--- src/rtl/spi_flash_pkg.sv ---
//------------------------------------------------------------------------------
// Module   : spi_flash_pkg
// Contents : states, SPI register map and CTRL field helpers for spi_flash_rd_seq
// Revision : 1.0 - initial release
//------------------------------------------------------------------------------
`timescale 1ns/1ps
`default_nettype none

package spi_flash_pkg;

  typedef enum logic [3:0] {
    ST_IDLE    = 4'd0,
    ST_LOAD    = 4'd1,
    ST_START   = 4'd2,
    ST_WAIT_HI = 4'd3,
    ST_WAIT_LO = 4'd4,
    ST_CAPTURE = 4'd5,
    ST_PUSH    = 4'd6,
    ST_NEXT    = 4'd7,
    ST_DESEL   = 4'd8
  } state_t;

  localparam logic [31:0] REG_CTRL   = 32'h0000_0000;
  localparam logic [31:0] REG_DATA   = 32'h0000_0004;
  localparam logic [31:0] REG_STATUS = 32'h0000_0008;

  localparam int CTRL_EN      = 0;
  localparam int CTRL_CPOL    = 1;
  localparam int CTRL_CPHA    = 2;
  localparam int CTRL_SS      = 3;
  localparam int CTRL_DIV_LSB = 8;
  localparam int CTRL_DIV_MSB = 15;

  localparam int HDR_BYTES = 4;

  // sel drives both SS and enable: a byte transfer always runs with SS asserted
  function automatic logic [31:0] ctrl_word(input logic [7:0] div, input logic cpha,
                                            input logic cpol, input logic sel);
    logic [31:0] w;
    w                           = '0;
    w[CTRL_EN]                  = sel;
    w[CTRL_CPOL]                = cpol;
    w[CTRL_CPHA]                = cpha;
    w[CTRL_SS]                  = sel;
    w[CTRL_DIV_MSB:CTRL_DIV_LSB] = div;
    return w;
  endfunction

  function automatic logic [7:0] hdr_byte(input logic [7:0] cmd, input logic [23:0] addr,
                                          input logic [16:0] idx);
    logic [7:0] b;
    case (idx)
      17'd0:   b = cmd;
      17'd1:   b = addr[23:16];
      17'd2:   b = addr[15:8];
      17'd3:   b = addr[7:0];
      default: b = 8'h00;
    endcase
    return b;
  endfunction

endpackage

`default_nettype wire

--- src/rtl/spi_flash_rd_seq.sv ---
//------------------------------------------------------------------------------
// Module   : spi_flash_rd_seq
// Function : drives the SPI register port to run a serial-flash READ (0x03) and
//            streams the received data bytes out on a valid/ready interface.
//            Optional byte timeout: define SPI_FLASH_RD_SEQ_TIMEOUT_EN.
// Revision : 1.0 - initial release
//------------------------------------------------------------------------------
`timescale 1ns/1ps
`default_nettype none

module spi_flash_rd_seq
  import spi_flash_pkg::*;
#(
  parameter logic [7:0] CLK_DIV     = 8'd4,
  parameter logic [7:0] READ_CMD    = 8'h03,
  parameter int         TIMEOUT_CYC = 1023
) (
  input  logic        clk,
  input  logic        rst_n,
  input  logic        req_i,
  input  logic [23:0] addr_i,
  input  logic [15:0] len_i,
  input  logic        cpol_i,
  input  logic        cpha_i,
  output logic        busy_o,
  output logic        done_o,
  output logic        err_o,
  output logic [7:0]  m_data_o,
  output logic        m_valid_o,
  input  logic        m_ready_i,
  output logic [31:0] spi_addr_o,
  output logic [31:0] spi_wdata_o,
  output logic        spi_wr_en_o,
  input  logic [31:0] spi_rdata_i
);

  state_t      r_state;
  logic [23:0] r_addr;
  logic [15:0] r_len;
  logic        r_cpol;
  logic        r_cpha;
  logic [16:0] r_idx;

  logic [16:0] w_idx_nxt;
  logic [16:0] w_total;
  logic [31:0] w_sel_word;
  logic [31:0] w_desel_word;

  assign w_idx_nxt    = r_idx + 17'd1;
  assign w_total      = 17'(HDR_BYTES) + {1'b0, r_len};
  assign w_sel_word   = ctrl_word(CLK_DIV, r_cpha, r_cpol, 1'b1);
  assign w_desel_word = ctrl_word(CLK_DIV, r_cpha, r_cpol, 1'b0);

`ifdef SPI_FLASH_RD_SEQ_TIMEOUT_EN
  localparam int TMR_W = $clog2(TIMEOUT_CYC + 1);
  logic [TMR_W-1:0] r_tmr;
  logic             r_abort;
  logic             w_tmo;
  assign w_tmo = (r_tmr == TMR_W'(TIMEOUT_CYC));
`else
  assign err_o = 1'b0;
`endif

  // Outputs are registered to describe the state being entered
  always_ff @(posedge clk or negedge rst_n) begin
    if (!rst_n) begin
      r_state     <= ST_IDLE;
      r_addr      <= '0;
      r_len       <= '0;
      r_cpol      <= 1'b0;
      r_cpha      <= 1'b0;
      r_idx       <= '0;
      busy_o      <= 1'b0;
      done_o      <= 1'b0;
      m_data_o    <= '0;
      m_valid_o   <= 1'b0;
      spi_addr_o  <= '0;
      spi_wdata_o <= '0;
      spi_wr_en_o <= 1'b0;
`ifdef SPI_FLASH_RD_SEQ_TIMEOUT_EN
      err_o       <= 1'b0;
      r_tmr       <= '0;
      r_abort     <= 1'b0;
`endif
    end else begin
      done_o <= 1'b0;
`ifdef SPI_FLASH_RD_SEQ_TIMEOUT_EN
      err_o  <= 1'b0;
`endif
      case (r_state)
        ST_IDLE: begin
          if (req_i) begin
            r_addr      <= addr_i;
            r_len       <= len_i;
            r_cpol      <= cpol_i;
            r_cpha      <= cpha_i;
            r_idx       <= '0;
            busy_o      <= 1'b1;
            r_state     <= ST_LOAD;
            spi_addr_o  <= REG_DATA;
            spi_wdata_o <= {24'h0, READ_CMD};
            spi_wr_en_o <= 1'b1;
          end
        end
        ST_LOAD: begin
          r_state     <= ST_START;
          spi_addr_o  <= REG_CTRL;
          spi_wdata_o <= w_sel_word;
          spi_wr_en_o <= 1'b1;
        end
        ST_START: begin
          r_state     <= ST_WAIT_HI;
          spi_addr_o  <= REG_STATUS;
          spi_wdata_o <= '0;
          spi_wr_en_o <= 1'b0;
`ifdef SPI_FLASH_RD_SEQ_TIMEOUT_EN
          r_tmr       <= '0;
`endif
        end
        // Peripheral busy lags the start write, so idle is only trusted after busy was seen
        ST_WAIT_HI: begin
`ifdef SPI_FLASH_RD_SEQ_TIMEOUT_EN
          r_tmr <= r_tmr + 1'b1;
          if (w_tmo) begin
            r_abort     <= 1'b1;
            r_state     <= ST_DESEL;
            spi_addr_o  <= REG_CTRL;
            spi_wdata_o <= w_desel_word;
            spi_wr_en_o <= 1'b1;
          end else
`endif
          if (spi_rdata_i[0]) begin
            r_state <= ST_WAIT_LO;
          end
        end
        ST_WAIT_LO: begin
`ifdef SPI_FLASH_RD_SEQ_TIMEOUT_EN
          r_tmr <= r_tmr + 1'b1;
          if (w_tmo) begin
            r_abort     <= 1'b1;
            r_state     <= ST_DESEL;
            spi_addr_o  <= REG_CTRL;
            spi_wdata_o <= w_desel_word;
            spi_wr_en_o <= 1'b1;
          end else
`endif
          if (!spi_rdata_i[0]) begin
            r_state    <= ST_CAPTURE;
            spi_addr_o <= REG_DATA;
          end
        end
        ST_CAPTURE: begin
          if (r_idx < 17'(HDR_BYTES)) begin
            r_state <= ST_NEXT;
          end else begin
            m_data_o  <= spi_rdata_i[7:0];
            m_valid_o <= 1'b1;
            r_state   <= ST_PUSH;
          end
        end
        ST_PUSH: begin
          if (m_ready_i) begin
            m_valid_o <= 1'b0;
            r_state   <= ST_NEXT;
          end
        end
        ST_NEXT: begin
          r_idx       <= w_idx_nxt;
          spi_wr_en_o <= 1'b1;
          if (w_idx_nxt == w_total) begin
            r_state     <= ST_DESEL;
            spi_addr_o  <= REG_CTRL;
            spi_wdata_o <= w_desel_word;
          end else begin
            r_state     <= ST_LOAD;
            spi_addr_o  <= REG_DATA;
            spi_wdata_o <= {24'h0, hdr_byte(READ_CMD, r_addr, w_idx_nxt)};
          end
        end
        ST_DESEL: begin
          r_state     <= ST_IDLE;
          busy_o      <= 1'b0;
          spi_addr_o  <= '0;
          spi_wdata_o <= '0;
          spi_wr_en_o <= 1'b0;
`ifdef SPI_FLASH_RD_SEQ_TIMEOUT_EN
          err_o       <= r_abort;
          done_o      <= ~r_abort;
          r_abort     <= 1'b0;
`else
          done_o      <= 1'b1;
`endif
        end
        default: begin
          r_state <= ST_IDLE;
        end
      endcase
    end
  end

endmodule

`default_nettype wire

--- config.mk ---
export PLATFORM = ihp-sg13g2
export DESIGN_NAME = spi_flash_rd_seq
export DESIGN_NICKNAME = d
export VERILOG_FILES = /design/src/rtl/spi_flash_pkg.sv /design/src/rtl/spi_flash_rd_seq.sv
export SDC_FILE = /design/constraint.sdc
export NUM_CORES = 1
export LEC_CHECK = 0
export BUFFER_PORTS_ARGS = -buffer_cell sg13g2_buf_2
export CAP_MARGIN = 0
export CELL_PAD_IN_SITES_DETAIL_PLACEMENT = 1
export CELL_PAD_IN_SITES_GLOBAL_PLACEMENT = 1
export CORE_MARGIN = 24
export CORE_UTILIZATION = 31
export DETAILED_ROUTE_END_ITERATION = 10
export HOLD_SLACK_MARGIN = 0.06
export PLACE_DENSITY_LB_ADDON = 0.1
export SKIP_LAST_GASP = 1
export SYNTH_ARGS = -nofsm -noshare
export SYNTH_HDL_FRONTEND = slang
export SYNTH_SLANG_ARGS = --single-unit
export TNS_END_PERCENT = 30
--- constraint.sdc ---
create_clock -name clk -period 1.9 [get_ports clk]
set_input_delay 0.38 -clock clk [delete_from_list [all_inputs] [get_ports clk]]
set_output_delay 0.38 -clock clk [all_outputs]
set_load 0.005 [all_outputs]
# Word-level counts from Yosys, hierarchy flattened
# Cells that the tools add are included.
totals:
  register_bits: 139
  in_bits: 78
  out_inout_bits: 77
  wordCells: 78
op_classes:
  n_addsub: 2
  n_lt_le_gt_ge: 1
  n_eq_ne: 17
  n_mux: 24
  n_bitwise: 1
  n_reduce_logical: 20
ops:
  columns: ["op", "count"]
  rows:
  - ["case mux 32 bit (5 select lines)", 1]
  - ["case mux 32 bit (4 select lines)", 1]
  - ["2-to-1 mux 32 bit", 3]
  - ["equality test 17 x 2 -> 1 bit, second input constant", 2]
  - ["case mux 17 bit (2 select lines)", 1]
  - ["case mux 4 bit (8 select lines)", 1]
  - ["case mux 8 bit (4 select lines)", 1]
  - ["2-to-1 mux 4 bit", 5]
  - ["adder 17 x 1 -> 17 bit, second input constant", 1]
  - ["adder 3 x 16 -> 17 bit, first input constant", 1]
  - ["equality test 17 x 1 -> 1 bit, second input constant", 1]
  - ["equality test 17 bit", 1]
  - ["zero test 17 bit", 1]
  - ["< comparator 17 x 3 -> 1 bit, second input constant", 1]
  - ["2-to-1 mux 17 bit", 1]
  - ["equality test 4 x 3 -> 1 bit, second input constant", 4]
  - ["AND reduction 2 bit", 6]
  - ["2-to-1 mux 11 bit", 1]
  - ["inequality test 2 bit, second input constant", 5]
  - ["equality test 4 x 2 -> 1 bit, second input constant", 2]
  - ["AND reduction 3 bit", 2]
  - ["nonzero test 2 bit", 3]
  - ["OR reduction 2 bit", 3]
  - ["2-to-1 mux 1 bit", 5]
  - ["other kinds (11)", 12]

# Logic depth before layout (Yosys ltp)
# Gate-level depths: netlist (run 1).
logic_depth:
  depth_word: 5
  mapped_depth: 10
  ltp_nobuf: 7

# Worst setup path before layout (run 1)
# No wires, ideal clock.
synth_timing:
  kind: "register to register"
  start: "register r_len[2]"
  end: "register spi_wdata_o[2]"
  setup_time_ns: 0.129
  arrival_time_ns: 1.402
  path_slack_ns: 0.369
  stages_incl_launch_ff: 10
  n_path_buf: 2
  path_cell_list: "dfrbpq_1 -> buf_16 -> nand4_1 -> nor4_2 -> a21oi_1 -> or4_1 -> a22oi_1 -> buf_4 -> nand4_1 -> o21ai_1"
synth_via:
  elab_chain_cells: 4
synth_rtl:
  columns: ["item", "line", "source"]
  rows:
  - ["from (decl)", "spi_flash_rd_seq.sv:39", "logic [15:0] r_len;"]
  - ["from (signal assigned)", "spi_flash_rd_seq.sv:94", "r_len <= len_i;"]
  - ["adder 3 x 16 -> 17 bit", "spi_flash_rd_seq.sv:50", "assign w_total = 17'(HDR_BYTES) + {1'b0, r_len};"]
  - ["equality test 17 bit", "spi_flash_rd_seq.sv:170", "if (w_idx_nxt == w_total) begin"]
  - ["2-to-1 mux 11 bit", "spi_flash_rd_seq.sv:170", null]
  - ["case mux 32 bit (4 select lines)", "spi_flash_rd_seq.sv:90", "case (r_state)"]
  - ["to (signal assigned)", "spi_flash_rd_seq.sv:101", "spi_wdata_o <= {24'h0, READ_CMD};"]
  - ["to (signal assigned)", "spi_flash_rd_seq.sv:173", "spi_wdata_o <= w_desel_word;"]
  - ["to (signal assigned)", "spi_flash_rd_seq.sv:177", "spi_wdata_o <= {24'h0, hdr_byte(READ_CMD, r_addr, w_idx_nxt)};"]
  - ["to (decl)", "spi_flash_rd_seq.sv:32", "output logic [31:0] spi_wdata_o,"]
# No other way between the ends.
# A chain may end at the register's enable or synchronous reset.

# Worst setup path after layout (run 1)
layout_timing:
  start: "register r_len[4]"
  end: "register r_state[3]"
layout_via:
  elab_chain_cells: 4
layout_rtl:
  columns: ["item", "line", "source"]
  rows:
  - ["adder 3 x 16 -> 17 bit", "spi_flash_rd_seq.sv:50", null]
  - ["equality test 17 bit", "spi_flash_rd_seq.sv:170", null]
  - ["2-to-1 mux 4 bit", "spi_flash_rd_seq.sv:170", null]
  - ["case mux 4 bit (8 select lines)", "spi_flash_rd_seq.sv:90", null]
  - ["to (signal assigned)", "spi_flash_rd_seq.sv:99", "r_state <= ST_LOAD;"]
  - ["to (signal assigned)", "spi_flash_rd_seq.sv:171", "r_state <= ST_DESEL;"]
  - ["to (signal assigned)", "spi_flash_rd_seq.sv:175", "r_state <= ST_LOAD;"]
  - ["to (decl)", "spi_flash_rd_seq.sv:37", "state_t r_state;"]
# No other way between the ends.

==> results.toml, run 1 <==
[global_route]
grt_max_degree = 17
grt_pass1_wl_um = 32490
antenna_found_initial = 0
grtUsageTotal_pct = 5.948
grt_remaining_overflow = 0
grt_pass1_vias = 4595

[layout]
finalNetCount = 760
fin_util_pct = 36.56
fin_cells = 690
fill_cells = 2088
drive_above_1_share_pct = 15.22
area.growth.synth_to_final_pct = 16.00
n_antenna_cell = 0

[timing]
tightest_slew_ps = 304.7
post-route-period-util_pct = 91.52
hold_viol = 0
fin_skew_ps = 3.820
max_freq_mhz = 575.1
rsz0062_at_grt = "false"
min_period_ps = 1739
relSlewSlack_pct = 87.85
timing.setup.tns_ps = 0
final_max_slew_viol_count = 0
setup_viol_count_final = 0
drv_fanout = 1

[synth]
ys_seq_elements = 86
synth_area_leaders = "dfrbpq_1 (45%), mux2_1 (11%), buf_1 (6.6%), o21ai_1 (5.3%), nand2_1 (3.1%)"
yosys.area.top_type = "dfrbpq_1"
synth_ff_type = "dfrbpq_1"
yosysWarnings = 1
ys_seq_area_share_pct = 45.48
netlist_area_um2 = 9264
synth.distinct_cells = 34
synth_top_area_share_pct = 45.48
netlist_instances = 562
syn_area_per_cell_um2 = 16.48

[place]
place_hpwl_um = 17450
port_buffers = 76
dp.cells = 662
place.gp.congestion = 0.5648

[route]
finalWirelength_um = 21340
metal3_length_um = 10150
wl_metal4_um = 265
drc_errors = 0
vias = 4091
wl_per_cell_um = 30.93
dr.pass1.iters = 4
viasPerCell = 5.929
ant_nets = 0
wl_metal2_um = 10930
drt_iter0_markers = 156

[floorplanning]
fp.dieH_um = 220.9
core-area_um2 = 29390
tap_cells = 0
initial_core_util_pct = 31.52
die_area_um2 = 48780
die_w_um = 220.9
io_pins = 155
rows = 45

[clock_network]
ctsResizeCount = 0
cts_max_path_buffers = 2
cts_setup_buffers = 0
ctsHoldBuffers = 0
cts_tree = "done"
clock_latency_ps = 300
clock_sinks = 86
htree_levels = 4
cts_made_buffers = 17
root_buffer = "buf_8"
clk_pin_slew_ps = 30

[worst_setup_path]
crit_required_ps = 2030
worstPathMaxFanout = 6
end_kind = "flip-flop"
crit_type = "reg2reg"
worstSetupStartpointType = "flip-flop"
arrival_ps = 1870

[power]
leakagePower_nw = 1165
p_per_area_nw_per_um2 = 716.7
finalPower_mw = 7.703
ir_worst_vdd_uv = 6375

[hold_path]
hp-class = "in2reg"

[job]
drv_cap = 0

[outcome]
violations = "max-fanout violations"
status = "finished with violations"
-- layout by cell type (no fill, tap or decap), types with 6 or more instances in the layout --
cell type / count
a21oi_1: 13
mux2_1: 55
nand3_1: 23
nand2b_1: 10
nand2_1: 39
buf_16: 16
nor2_1: 30
buf_1: 71
nor2b_1: 13
a221oi_1: 12
nor4_1: 6
nor3_1: 11
buf_2: 79
and2_1: 8
tielo: 54
nand4_1: 13
dfrbpq_1: 86
or4_1: 6
a22oi_1: 18
a21o_1: 7
inv_1: 25
o21ai_1: 54
xnor2_1: 10
-- per-layer routing --
layer / track usage, % / up-vias / part of all wire, %
Metal1: - / 2179 / -
Metal2: 14.14 / 1862 / 51
Metal3: 10.03 / 50 / 48
Metal4: 0.02731 / 0 / 1.2
Metal5: 0 / - / 0
-- synth_stat cells (all sizes together), types with 7 or more instances --
library cell  count
nor2b            13
dfrbpq           86
nand4            13
nor4             10
xnor2            10
o21ai            54
inv              15
a21o              7
nand3            23
a22oi            18
a221oi           12
mux2             55
and2              8
nor3             13
nor2             30
buf             103
nand2b           10
a21oi            14
nand2            39
-- worst max-delay path, stage by stage, from the launching register on --
cell      delay [ps]
dfrbpq_1         230
nand4_1          130
buf_1            140
nor4_2           240
a21oi_1          160
or4_1            230
a22oi_1           80
buf_2            130
nand2_1           70
nor4_1           160
-- area by class of cell --
class	count	area (um^2)	area share, %
clock buffers	17	749.3	6.973
flip-flops and latches	86	4213	39.20
inverters	15	81.65	0.7597
repair buffers	151	1246	11.60
tie cells	54	391.9	3.647
clock inverters	10	54.43	0.5065
multi-input cells	357	4010	37.31
-- sequential cells by signal (all words and copies together) (netlist names), 2 cells and up --
| signal | count |
|---|---|
| m_data_o | 8 |
| r_addr | 24 |
| r_idx | 17 |
| r_len | 16 |
| r_state | 4 |
| spi_addr_o | 2 |
| spi_wdata_o | 9 |
-- worst paths after layout --
kind	from	endpoint	slack (ps)	cells past startpoint
worst max register to register	r_len[4]$_DFFE_PN0P_	r_state[3]$_DFFE_PN0P_	160	9
worst min-delay path	addr_i[13]	r_addr[13]$_DFFE_PN0P_	270	2
worst min register to register	busy_o$_DFFE_PN0P_	busy_o$_DFFE_PN0P_	280	2
worst max-delay path	r_len[4]$_DFFE_PN0P_	r_state[3]$_DFFE_PN0P_	160	9
min in group asynchronous	rst_n	busy_o$_DFFE_PN0P_	330	1
max in group asynchronous	rst_n	r_len[2]$_DFFE_PN0P_	1020	3
-- report_power, final --
part | internal, mW | switching (mW)
sequential | 3.42 | 0.311
combinational | 1.00 | 1.10
clock | 1.28 | 0.597
-- per-stage QoR --
stage / hold slack, ps / setup WS, ps / area (um^2)
2_1_floorplan: 269.3 / 369.1 / 9649
3_5_place_dp: 276.3 / 147.9 / 9928
5_1_grt: 236.0 / 6.741 / 10750
3_3_place_gp: 273.7 / 158.2 / 9928
4_1_cts: 243.7 / 133.2 / 10730
6_report: 271.3 / 161.1 / 10750
-- kinds of logic (layout without fill, tap and decap cells) --
kind of cell	count (synthesis)	count (layout)	synth area share [%]
buffers and inverters	118	193	11.16
and+or+nand+nor	182	182	18.49
muxes	55	55	10.77
xor gates and xnor gates	15	15	2.350
other	1	54	0.07834
DFF	86	86	45.48
AOI/OAI and AO/OA	105	105	11.67
(Power assumes the default switching activity.)
==> inputs of run 2 (changes only) <==
--- a/config.mk
+++ b/config.mk
@@ -12,6 +12,7 @@
 export CORE_MARGIN = 24
 export CORE_UTILIZATION = 31
 export DETAILED_ROUTE_END_ITERATION = 10
+export GPL_TIMING_DRIVEN = 0
 export HOLD_SLACK_MARGIN = 0.06
 export PLACE_DENSITY_LB_ADDON = 0.1
 export SKIP_LAST_GASP = 1
==> results.toml, run 2 (synthesis results as in run 1) <==
[clock_network]
clk_pin_slew_ps = 30
clock_sinks = 86
root_buffer = "buf_8"
htree_levels = 4
cts_made_buffers = 17
cts_max_path_buffers = 2
cts_tree = "done"
clock_latency_ps = 310
ctsHoldBuffers = 0

[route]
drc_errors = 0
drt_iter0_markers = 164
wl_per_cell_um = 30.98
dr.pass1.iters = 4
ant_nets = 0
vias = 4508
viasPerCell = 5.847
finalWirelength_um = 23880

[timing]
fin_skew_ps = 18.98
tightest_slew_ps = 313.1
relSlewSlack_pct = 87.51
rsz0062_at_grt = "true"
min_period_ps = 1898
hold_slack_ps = 265.2
drv_fanout = 1
max_freq_mhz = 526.7
hold_viol = 0
timing.setup.tns_ps = 0
final_max_slew_viol_count = 0
setup_slack_ps = 1.519
post-route-period-util_pct = 99.92
setup_viol_count_final = 0

[layout]
mostFrequentLayoutCells = "buf_1 (124), buf_2 (88), dfrbpq_1 (86)"
fill_cells = 2073
finalNetCount = 841
n_antenna_cell = 0
mostFrequentLayoutCell = "buf_1"
seq_area_um2 = 4213
fin_util_pct = 39.54
multi_input_area_um2 = 4039
drive_above_1_share_pct = 17.77
regMostFlops = "r_addr"
area.growth.synth_to_final_pct = 25.44
largest_reg_flops = 24
reg_top3 = "r_addr x24, r_idx x17, r_len x16"

[power]
ir_worst_vdd_uv = 5648
p_per_area_nw_per_um2 = 690.9
finalPower_mw = 8.030
leakagePower_nw = 1115

[worst_setup_path]
reg2reg_setup_slack_ps = 2
end_kind = "flip-flop"
arrival_ps = 2080
critPathLaunch = "r_idx[4]$_DFFE_PN0P_"
worstSetupStartpointType = "flip-flop"
crit_path_end = "spi_wdata_o[10]$_DFFE_PN0P_"
worstReg2RegStart = "r_idx[4]$_DFFE_PN0P_"
crit_required_ps = 2080
crit_type = "reg2reg"
worstPathMaxFanout = 8
timing.rr.end = "spi_wdata_o[10]$_DFFE_PN0P_"
rr_worst_depth = 12

[floorplanning]
die_w_um = 220.9
rows = 45
io_pins = 155
initial_core_util_pct = 31.52
die_area_um2 = 48780
fp.dieH_um = 220.9
core-area_um2 = 29390
tap_cells = 0

[place]
place.gp.congestion = 0.5631
pre_cts_ws_ps = -246.1
place_hpwl_um = 19260
port_buffers = 76

[global_route]
antenna_found_initial = 0
grt_pass1_wl_um = 35470
grt_remaining_overflow = 0
grt_pass1_vias = 4920
grt_max_degree = 17
grtUsageTotal_pct = 6.602

[hold_path]
hp-class = "in2reg"

[job]
drv_cap = 0

[outcome]
violations = "max-fanout violations"
status = "finished with violations"
==> run 2: cell count changes in the layout (fill, tap and decap cells not counted), moves of 2 or more <==
| cell | before | now |
|---|---|---|
| buf_1 | 71 | 124 |
| buf_4 | 1 | 11 |
| buf_2 | 79 | 88 |
| buf_8 | 1 | 9 |
| nor4_1 | 6 | 4 |
| nor4_2 | 4 | 6 |
==> run 2: stage by stage <==
stage / area, um^2 / cells
final: 11620 / 771
after global placement: 10340 / 691
after detailed placement: 10650 / 734
after CTS: 11520 / 765
after floorplan: 9649 / 615
after global routing: 11620 / 771
==> run 2: timing repair <==
| action | CTS | global route |
|---|---|---|
| resized for setup | 6 | 14 |
| pin swaps | 2 | 7 |
| setup buffers | 4 | 6 |
| endpoints found under the setup margin | 8 | 32 |
==> run 2: worst min-delay path by stage <==
stage / start / depth (start not counted) / endpoint / slack (ps)
detailed placement: busy_o$_DFFE_PN0P_ / 2 / busy_o$_DFFE_PN0P_ / 280
finish: addr_i[19] / 2 / r_addr[19]$_DFFE_PN0P_ / 270
floorplan: busy_o$_DFFE_PN0P_ / 2 / busy_o$_DFFE_PN0P_ / 270
CTS: addr_i[11] / 2 / r_addr[11]$_DFFE_PN0P_ / 240
global route: spi_rdata_i[1] / 2 / m_data_o[1]$_DFFE_PN0P_ / 210
global placement: spi_wdata_o[7]$_DFFE_PN0P_ / 2 / spi_wdata_o[7]$_DFFE_PN0P_ / 270
==> run 2: final cells by class <==
class / count / area share (%)
flip-flops and latches: 86 / 36.25
multi-input cells: 357 / 34.75
repair buffers: 129 / 9.680
plain buffers: 103 / 8.322
clock buffers: 17 / 6.448
tie cells: 54 / 3.372
inverters: 15 / 0.7026
clock inverters: 10 / 0.4684
==> run 2: layer usage <==
metal | global-route usage [%] | up-vias | wire (um) | part of all wire, %
Metal1 | - | 2351 | - | -
Metal2 | 15.26 | 2105 | 12120 | 51
Metal3 | 11.50 | 52 | 11480 | 48
Metal4 | 0 | 0 | 284 | 1.2
Metal5 | 0 | - | 0 | 0
==> run 2: report_power, final <==
| part | internal (mW) | switching (mW) | total, mW |
|---|---|---|---|
| Sequential | 3.42 | 0.286 | 3.70 |
| Combinational | 1.18 | 1.26 | 2.45 |
| Clock | 1.28 | 0.604 | 1.88 |
==> run 2: worst max-delay path, stage by stage (launching register included) <==
cell and delay, ps:
dfrbpq_1 190, buf_2 90, buf_2 120, and4_1 210, and4_1 180, buf_4 100
buf_4 100, xnor2_1 90, a221oi_1 90, a21o_1 160, or4_1 270, buf_1 110
o21ai_1 90
